--- config.mk ---
export PLATFORM = ihp-sg13g2
export DESIGN_NAME = chnl_fifo_loopback
export DESIGN_NICKNAME = d
export VERILOG_FILES = /design/src/rtl/chnl_tester_pkg.sv /design/src/rtl/riffa_sync_fifo.sv /design/src/rtl/chnl_fifo_loopback.sv
export SDC_FILE = /design/constraint.sdc
export NUM_CORES = 2
export LEC_CHECK = 0
export ABC_AREA = 1
export BUFFER_PORTS_ARGS = -buffer_cell sg13g2_buf_2
export CORE_MARGIN = 25
export CORE_UTILIZATION = 50
export CTS_BUF_LIST = sg13g2_buf_2 sg13g2_buf_4 sg13g2_buf_8
export DETAILED_ROUTE_END_ITERATION = 6
export GPL_ROUTABILITY_DRIVEN = 0
export GPL_TIMING_DRIVEN = 0
export PLACE_DENSITY = 0.67
export SYNTH_ARGS = -nofsm -noshare
export SYNTH_HDL_FRONTEND = slang
export SYNTH_SLANG_ARGS = --single-unit
export TNS_END_PERCENT = 50
--- constraint.sdc ---
create_clock -name CLK -period 3.1 [get_ports CLK]
set_input_delay 0 -clock CLK [delete_from_list [all_inputs] [get_ports CLK]]
set_output_delay 0 -clock CLK [all_outputs]
set_load 0.02 [all_outputs]
--- src/rtl/chnl_tester_pkg.sv ---
// Shared definitions for the RIFFA channel tester: mode codes, FSM states
// and the word-length to beat-count conversion.
package chnl_tester_pkg;

  localparam logic [1:0] MODE_LOOP = 2'd0;
  localparam logic [1:0] MODE_INC  = 2'd1;
  localparam logic [1:0] MODE_PAT  = 2'd2;

  typedef enum logic [1:0] {
    ST_IDLE,
    ST_ACK,
    ST_RUN,
    ST_FINISH
  } state_e;

  // Round a length in 32-bit words up to whole channel beats (32-bit wrap).
  function automatic logic [31:0] beats_of(input logic [31:0] len, input int unsigned width);
    logic [31:0] n;
    case (width)
      64:      n = (len + 32'd1) >> 1;
      128:     n = (len + 32'd3) >> 2;
      default: n = len;
    endcase
    return n;
  endfunction

endpackage

--- src/rtl/riffa_sync_fifo.sv ---
// Single-clock first-word-fall-through FIFO; dout_o shows the oldest entry
// whenever empty_o is low.
module riffa_sync_fifo #(
  parameter int unsigned C_WIDTH      = 32,
  parameter int unsigned C_DEPTH_LOG2 = 6
) (
  input  logic               CLK,
  input  logic               RST,
  input  logic               push_i,
  input  logic [C_WIDTH-1:0] din_i,
  input  logic               pop_i,
  output logic               full_o,
  output logic               empty_o,
  output logic [C_WIDTH-1:0] dout_o
);

  localparam int unsigned DEPTH = 2 ** C_DEPTH_LOG2;
  localparam logic [C_DEPTH_LOG2-1:0] PTR_ONE = 1;
  localparam logic [C_DEPTH_LOG2:0]   CNT_ONE = 1;

  logic [C_WIDTH-1:0]      mem_q [DEPTH];
  logic [C_DEPTH_LOG2-1:0] wr_ptr_q;
  logic [C_DEPTH_LOG2-1:0] rd_ptr_q;
  logic [C_DEPTH_LOG2:0]   count_q;
  logic                    do_push;
  logic                    do_pop;

  assign do_push = push_i & ~full_o;
  assign do_pop  = pop_i & ~empty_o;
  // The count only reaches its top bit when it equals DEPTH.
  assign full_o  = count_q[C_DEPTH_LOG2];
  assign empty_o = (count_q == '0);
  assign dout_o  = mem_q[rd_ptr_q];

  always_ff @(posedge CLK) begin
    if (do_push) mem_q[wr_ptr_q] <= din_i;
  end

  always_ff @(posedge CLK or posedge RST) begin
    if (RST) begin
      wr_ptr_q <= '0;
      rd_ptr_q <= '0;
      count_q  <= '0;
    end else begin
      if (do_push) wr_ptr_q <= wr_ptr_q + PTR_ONE;
      if (do_pop)  rd_ptr_q <= rd_ptr_q + PTR_ONE;
      case ({do_push, do_pop})
        2'b10:   count_q <= count_q + CNT_ONE;
        2'b01:   count_q <= count_q - CNT_ONE;
        default: count_q <= count_q;
      endcase
    end
  end

endmodule

--- src/rtl/chnl_fifo_loopback.sv ---
// RIFFA channel tester: buffers RX beats in a FIFO and returns them on TX,
// either unchanged, with each lane incremented, or replaced by a word-index pattern.
module chnl_fifo_loopback
  import chnl_tester_pkg::*;
#(
  parameter int unsigned C_PCI_DATA_WIDTH  = 32,
  parameter int unsigned C_FIFO_DEPTH_LOG2 = 6
) (
  input  logic                        CLK,
  input  logic                        RST,
  output logic                        CHNL_RX_CLK,
  input  logic                        CHNL_RX,
  output logic                        CHNL_RX_ACK,
  input  logic                        CHNL_RX_LAST,
  input  logic [31:0]                 CHNL_RX_LEN,
  input  logic [30:0]                 CHNL_RX_OFF,
  input  logic [C_PCI_DATA_WIDTH-1:0] CHNL_RX_DATA,
  input  logic                        CHNL_RX_DATA_VALID,
  output logic                        CHNL_RX_DATA_REN,
  output logic                        CHNL_TX_CLK,
  output logic                        CHNL_TX,
  input  logic                        CHNL_TX_ACK,
  output logic                        CHNL_TX_LAST,
  output logic [31:0]                 CHNL_TX_LEN,
  output logic [30:0]                 CHNL_TX_OFF,
  output logic [C_PCI_DATA_WIDTH-1:0] CHNL_TX_DATA,
  output logic                        CHNL_TX_DATA_VALID,
  input  logic                        CHNL_TX_DATA_REN,
  output logic [31:0]                 DONE_COUNT
);

  localparam int unsigned BEAT      = C_PCI_DATA_WIDTH / 32;
  localparam int unsigned BEAT_LOG2 = $clog2(BEAT);

  state_e      state_q;
  logic [31:0] len_q;
  logic [1:0]  mode_q;
  logic [31:0] nbeats_q;
  logic [31:0] nbeats_d;
  logic [31:0] rx_beats_q;
  logic [31:0] tx_beats_q;
  logic        ack_seen_q;
  logic        rx_ack_q;
  logic        tx_q;
  logic [31:0] done_q;

  logic        is_pat;
  logic        rx_more;
  logic        tx_more;
  logic        rx_ren;
  logic        tx_valid;
  logic        rx_fire;
  logic        tx_fire;
  logic        fifo_full;
  logic        fifo_empty;
  logic [C_PCI_DATA_WIDTH-1:0] fifo_dout;
  logic [C_PCI_DATA_WIDTH-1:0] push_data;
  logic [C_PCI_DATA_WIDTH-1:0] pat_data;
  logic        unused_ok;

  assign unused_ok = ^{CHNL_RX_LAST, CHNL_RX_OFF[30:2]};

  assign CHNL_RX_CLK  = CLK;
  assign CHNL_TX_CLK  = CLK;
  assign CHNL_TX_LAST = 1'b1;
  assign CHNL_TX_OFF  = '0;
  assign CHNL_RX_ACK  = rx_ack_q;
  assign CHNL_TX      = tx_q;
  assign CHNL_TX_LEN  = len_q;
  assign DONE_COUNT   = done_q;

  assign nbeats_d = beats_of(CHNL_RX_LEN, C_PCI_DATA_WIDTH);
  assign is_pat   = (mode_q == MODE_PAT);
  assign rx_more  = (rx_beats_q < nbeats_q);
  assign tx_more  = (tx_beats_q < nbeats_q);
  // Pattern mode never touches the FIFO, so neither full nor empty gates it.
  assign rx_ren   = (state_q == ST_RUN) & rx_more & (is_pat | ~fifo_full);
  assign tx_valid = (state_q == ST_RUN) & tx_more & ack_seen_q & (is_pat | ~fifo_empty);
  assign rx_fire  = rx_ren & CHNL_RX_DATA_VALID;
  assign tx_fire  = tx_valid & CHNL_TX_DATA_REN;

  assign CHNL_RX_DATA_REN   = rx_ren;
  assign CHNL_TX_DATA_VALID = tx_valid;
  assign CHNL_TX_DATA       = !tx_valid ? '0 : (is_pat ? pat_data : fifo_dout);

  always_comb begin
    push_data = CHNL_RX_DATA;
    pat_data  = '0;
    for (int unsigned k = 0; k < BEAT; k++) begin
      if (mode_q == MODE_INC) push_data[k*32 +: 32] = CHNL_RX_DATA[k*32 +: 32] + 32'd1;
      pat_data[k*32 +: 32] = (tx_beats_q << BEAT_LOG2) + 32'(k);
    end
  end

  riffa_sync_fifo #(
    .C_WIDTH      (C_PCI_DATA_WIDTH),
    .C_DEPTH_LOG2 (C_FIFO_DEPTH_LOG2)
  ) u_fifo (
    .CLK     (CLK),
    .RST     (RST),
    .push_i  (rx_fire & ~is_pat),
    .din_i   (push_data),
    .pop_i   (tx_fire & ~is_pat),
    .full_o  (fifo_full),
    .empty_o (fifo_empty),
    .dout_o  (fifo_dout)
  );

  always_ff @(posedge CLK or posedge RST) begin
    if (RST) begin
      state_q    <= ST_IDLE;
      len_q      <= '0;
      mode_q     <= MODE_LOOP;
      nbeats_q   <= '0;
      rx_beats_q <= '0;
      tx_beats_q <= '0;
      ack_seen_q <= 1'b0;
      rx_ack_q   <= 1'b0;
      tx_q       <= 1'b0;
      done_q     <= '0;
    end else begin
      rx_ack_q <= 1'b0;
      case (state_q)
        ST_IDLE: begin
          if (CHNL_RX) begin
            len_q      <= CHNL_RX_LEN;
            mode_q     <= CHNL_RX_OFF[1:0];
            nbeats_q   <= nbeats_d;
            rx_beats_q <= '0;
            tx_beats_q <= '0;
            ack_seen_q <= 1'b0;
            rx_ack_q   <= 1'b1;
            tx_q       <= 1'b1;
            state_q    <= ST_ACK;
          end
        end
        ST_ACK: begin
          // CHNL_TX is already visible here, so an immediate ack must count.
          if (CHNL_TX_ACK) ack_seen_q <= 1'b1;
          state_q <= ST_RUN;
        end
        ST_RUN: begin
          if (CHNL_TX_ACK) ack_seen_q <= 1'b1;
          if (rx_fire)     rx_beats_q <= rx_beats_q + 32'd1;
          if (tx_fire)     tx_beats_q <= tx_beats_q + 32'd1;
          if (!rx_more && !tx_more && ack_seen_q) begin
            tx_q    <= 1'b0;
            state_q <= ST_FINISH;
          end
        end
        ST_FINISH: begin
          done_q  <= done_q + 32'd1;
          state_q <= ST_IDLE;
        end
        default: state_q <= ST_IDLE;
      endcase
    end
  end

endmodule

-- Word level (Yosys, flattened, before mapping)
Memories as Yosys holds them, arrays and structs flattened.
Index checks and enable logic that the tools add are counted.
- add/subtract/negate cells: 8
- $lt $le $gt $ge: 2
- equality and inequality tests: 12
- mux-type cells: 22
- bitwise operators: 16
- reduce and logical (&&, ||, !) cells: 16
- operator list (operator ; number):
    2-to-1 mux 32 bit ; 6
    adder 32 x 1 -> 32 bit, second input constant ; 4
    case mux 32 bit (2 select lines) ; 2
    < comparator 32 bit ; 2
    case mux 7 bit (2 select lines) ; 1
    adder 6 x 1 -> 6 bit, second input constant ; 2
    AND reduction 3 bit ; 4
    AND 1 bit ; 11
    == test 2 bit, second input constant ; 4
    2-to-1 mux 1 bit ; 8
    case mux 2 bit (4 select lines) ; 1
    adder 7 x 1 -> 7 bit, second input constant ; 1
    logical NOT 7 bit ; 1
    subtractor 7 x 1 -> 7 bit, second input constant ; 1
    == test 2 x 1 -> 1 bit, second input constant ; 3
    inequality test 2 bit, second input constant ; 3
    nonzero test 2 bit ; 3
    2-to-1 mux 2 bit ; 2
    inequality test 2 x 1 -> 1 bit, second input constant ; 2
    case mux 1 bit (2 select lines) ; 2
    AND reduction 2 bit ; 2
    NOT 1 bit ; 3
    logical AND 1 bit ; 2
    logical NOT 1 bit ; 2
    3 further kinds ; 4
- register bits: 154
- bits in writable memories: 2048
- bits of input ports: 102
- output and inout port bits: 134
- logic and storage cells: 89
- memories: 1
- memories (memory ; depth ; bits a word ; rd ports ; clocked after memory_dff ; wr ports ; RTL line ; text):
    u_fifo.mem_q ; 64 ; 32 ; 1 ; 0 ; 1 ; riffa_sync_fifo.sv:21 ; logic [C_WIDTH-1:0] mem_q [DEPTH];

-- Longest topological paths before layout
- depth in word-level cells: 9
- depth in mapped cells: 34
- gate-level depth less buffers: 29

-- Cells and area by module
From an unflattened synthesis, not the netlist that was laid out.
- cell total of the unflattened synthesis: 11923
- area, all modules: 192916.8 um^2
- by module, submodules not included (module ; instances ; cells an instance ; area an instance (um^2) ; seq. area each (um^2)):
    riffa_sync_fifo ; 1 ; 10769 ; 177588.3 ; 101259.8
    chnl_fifo_loopback ; 1 ; 1154 ; 15328.5 ; 6613.5

==> results <==
- The kind of launch point of the worst setup path is a flip-flop.
- In the layout the commonest cells are sg13g2_dfrbpq_1, sg13g2_tiehi, sg13g2_nand2_1.
- The largest individual stage delay along the critical path comes from the cell sg13g2_nand4_1.
- The data required time at the worst endpoint is between 3 and 4 ns.
- The final total power is 0.110 W.
- The mapped cell area is 192000 um2.
- In this run the mean area of a mapped cell was 16.0 um2.
- After detailed routing, the Metal4 layer carries 218 mm of wire.
- For the pin with the worst max-slew slack, the measured transition is around 0.90 ns.
- The hold path startpoint is CHNL_RX_DATA[15].
- The cell family with the largest share of critical-path delay is simple AND/OR/NAND/NOR gates.
- The total overflow reported by the global router is 0.
- The later pin in the worst-skew pair is clocked with a latency of 0.65 ns.
- The worst setup path is of the reg -> reg kind.
- The total number of vias is roughly 120k.
- The count of endpoints failing hold in the final timing report came to 0.
- STA classifies the critical path endpoint as a flip-flop.
- The largest stage delay on the critical path is 0.43 ns.
- Across all setup checks in the final design, the least slack found is -0.767 ns.
- For this run, the register share of the synthesized area comes to 56.2%.
- The number of antenna violations at the first check in global routing is roughly 50.
- The critical path contains buffers and inverters numbering 13 combined.
- The shortest clock period the worst path allows after layout is around 3.9 ns.
- OpenSTA, run right after detailed placement, puts the worst setup slack at -2.41 ns.
- The maximum resistive drop on vdd is 32200 uV.
- The wire-length estimate of the detail-placed layout is 811 mm.
- For this run, the total global-route usage over all layers was measured as 28.4%.
- The die span in y is about 670 um.
- After technology mapping, the gate count stands at 12000.
- For this run, the number of Yosys warnings is 1.
- The depth of the most critical reg-to-reg path is 35.
- For this configuration, the core starts out at a cell density of 50.3%.
- The part of the cycle the worst path needs is 125%.
- The post-route netlist has 14.4% of its cells at a drive strength greater than 1.
- The final antenna-violating net count is 0.
- The Metal3 routed wirelength is ~400 mm.
- For this run, the number of standard cells in the final layout without fillers is between 15000 and 20000.
- 236 I/O pins were placed.
- Static timing analysis puts the maximum clock frequency at between 0.2 and 0.3 GHz.
- The number of pins exceeding their max-slew limit in the final report was 0.
- For this block, the routed nets add up to 1030 mm of wire.
- The worst-case headroom to the max-slew limit is 64.0%.
- The pre-antenna-repair detailed-routing pass consisted of 7 iterations.
- The final-report setup violation count is 1571.
- The end point of the worst hold path is u_fifo.mem_q[42][20]$_DFFE_PP_.
- The global-route wire length before repair is 1270 mm.
- The average wire per standard cell is 63.9 um.
- The layout net count is 16100.
- The worst hold path belongs to the class in -> reg.
- The data arrival time of the worst path is around 4.4 ns.
- The clock-pin slew reported for the worst setup and hold paths after clock tree synthesis is 0.04 ns.
- The total of max-cap violations is 0.
- The final-layout worst hold slack is 0.153 ns.
- The die covers 448000 um2.
- Setup repair after global routing could not meet its margin everywhere.
- Counting stages on the worst path, the most repeated cell is sg13g2_nand2_2.
- The violation count after the first detailed-routing iteration is 21200.
- Of all nets on the critical path, the largest fanout is 5.
- The number of library cell types mapped by synthesis is 35.
- The detailed-route DRC error count is 2.
- The synthesized design contains around 2200 register bits.
- The most common library cell in the layout ignoring fill and taps is sg13g2_dfrbpq_1.
- The routed via count divided by cell count is 7.53.
- Row generation in the floorplan step produced roughly 160 rows.
- The flow ran to the end, but the final reports show violations.
- The largest clock skew in the final design is 0.0302 ns.
- The overall die width is 669 um.
- In this run the critical register-to-register path is launched from mode_q[1]$_DFFE_PP0P_.
- TritonCTS built the clock tree.
- The placed cell count is 15300.
- The number of cells traversed by the worst hold path is 9.
- After routing, the total negative slack on setup checks comes to -519.73 ns.
- The largest net degree at the start of global routing is 17.
- The max-fanout violation count is 20.
- The number of well taps is 0.
- Compared with the post-synthesis result, the final layout area differs by 26.7%.
- For flop-to-flop paths, the worst setup slack is -0.77 ns.
- After detailed routing, the wire length on Metal2 is 309 mm.
- Power spread over the standard cell area amounts to 453 nW/um2.
- The end of the worst register-to-register path is u_fifo.mem_q[26][28]$_DFFE_PP_.
- The final reports fail on DRC, fanout limit, setup timing.
- Buffers placed on the I/O ports in this run total 172.
- The leakage power is approximately 10000 nW.
- The dominant register cell in the synthesized netlist is sg13g2_dfrbpq_1.
- The core region is 381000 um2.
- The via count of the first global-routing pass is 104000.
## synth_stat cells, types with 2 or more instances
cell / count / area [um2]
sg13g2_dfrbpq_1: 2202 / 108000
sg13g2_nand2_1: 1460 / 10600
sg13g2_nand3_1: 1437 / 13000
sg13g2_a21oi_1: 1418 / 12900
sg13g2_nor2_1: 1309 / 9500
sg13g2_o21ai_1: 1020 / 9250
sg13g2_nand2b_1: 982 / 8910
sg13g2_buf_1: 954 / 6920
sg13g2_buf_2: 250 / 2270
sg13g2_inv_1: 228 / 1240
sg13g2_a22oi_1: 225 / 2440
sg13g2_nand2_2: 116 / 1260
sg13g2_nor3_1: 80 / 726
sg13g2_xnor2_1: 62 / 900
sg13g2_a21oi_2: 50 / 726
sg13g2_a21o_1: 38 / 483
sg13g2_a221oi_1: 34 / 494
sg13g2_nor2b_1: 19 / 172
sg13g2_buf_4: 17 / 247
sg13g2_nor2_2: 15 / 163
sg13g2_nor4_1: 13 / 142
sg13g2_nand3b_1: 12 / 152
sg13g2_buf_16: 11 / 499
sg13g2_nand4_1: 11 / 120
sg13g2_xor2_1: 11 / 160
sg13g2_mux2_1: 10 / 181
sg13g2_buf_8: 9 / 212
sg13g2_and3_1: 5 / 63.5
sg13g2_nor2b_2: 4 / 50.8
sg13g2_nor3_2: 3 / 49.0
sg13g2_and4_1: 2 / 29.0
sg13g2_inv_4: 2 / 21.8
## through the flow
| stage | area (um2) | utilization, % |
|---|---|---|
| after detailed placement | 216000 | 56.7 |
| after global placement | 208000 | 54.7 |
| after global routing | 243000 | 63.7 |
| final | 243000 | 63.7 |
| after floorplan | 207000 | - |
| after CTS | 238000 | 62.5 |
## worst min-delay path, stage by stage
cell	delay, ns
sg13g2_buf_2	0.06
sg13g2_nand2_1	0.04
sg13g2_nor2_2	0.04
sg13g2_buf_8	0.08
sg13g2_buf_2	0.14
sg13g2_nand2_1	0.07
sg13g2_xnor2_1	0.12
sg13g2_buf_1	0.11
sg13g2_o21ai_1	0.08
## worst max-delay path by stage
stage                                      from                        endpoint  cells past startpoint
after floorplan                             RST           CHNL_RX_ACK$_DFF_PP0_                      1
after global placement    mode_q[1]$_DFFE_PP0P_  u_fifo.mem_q[46][23]$_DFFE_PP_                     24
after detailed placement  mode_q[1]$_DFFE_PP0P_  u_fifo.mem_q[17][31]$_DFFE_PP_                     31
after CTS                 mode_q[1]$_DFFE_PP0P_  u_fifo.mem_q[22][31]$_DFFE_PP_                     35
after global routing      mode_q[1]$_DFFE_PP0P_  u_fifo.mem_q[10][28]$_DFFE_PP_                     35
final                     mode_q[1]$_DFFE_PP0P_  u_fifo.mem_q[26][28]$_DFFE_PP_                     35
## what timing repair did
| item | 4_1_cts | 5_1_grt |
|---|---|---|
| setup endpoints to repair | 2095 | 2128 |
| endpoints found under the hold margin | 685 | 91 |
| pin swaps | 128 | 40 |
| setup buffers | 122 | 94 |
| resized for setup | 1869 | 572 |
| hold buffers | 130 | 2 |
## kinds of logic (layout without fill, tap and decap cells)
logic type | after synthesis | after routing | synth area share [%]
and+or+nand+nor | 5469 | 5469 | 23.5
muxes | 10 | 10 | 0.0946
other | 2 | 2163 | 0.00757
buffers and inverters | 1471 | 3432 | 5.95
DFF | 2202 | 2202 | 56.2
AOI/OAI and AO/OA | 2785 | 2785 | 13.7
xor gates and xnor gates | 73 | 73 | 0.553
## per-layer routing
| layer | part of all wire (%) | vias up | global-route usage (%) |
|---|---|---|---|
| Metal1 | - | 48000 | - |
| Metal2 | 30 | 55100 | 48.7 |
| Metal3 | 39 | 14000 | 43.7 |
| Metal4 | 21 | 4440 | 15.2 |
| Metal5 | 9.6 | - | 7.22 |
## cell type report
type                       count  area, um2
fill                       19200     138000
clock inverter                 2       18.1
buffer                      1230      13400
clock buffer                 407       9570
antenna                       83        452
inverter                     230       1300
timing repair buffer        1563      21700
multi-input combinational   8337      73500
tie                         2080      15100
sequential                  2202     108000
## state kept, by name, indices dropped and copies added (netlist names)
register         cells
u_fifo.mem_q      2048
DONE_COUNT          32
nbeats_q            32
rx_beats_q          32
tx_beats_q          32
u_fifo.count_q       7
u_fifo.rd_ptr_q      6
u_fifo.wr_ptr_q      6
mode_q               2
state_q              2
CHNL_RX_ACK          1
CHNL_TX              1
ack_seen_q           1
## report_power, final
part	total [W]	internal (W)	switching (W)
Clock	0.0180	0.00966	0.00835
Combinational	0.0481	0.0114	0.0367
Sequential	0.0441	0.0428	0.00122
Total	0.110	0.0639	0.0462
(Power assumes the default switching activity.)
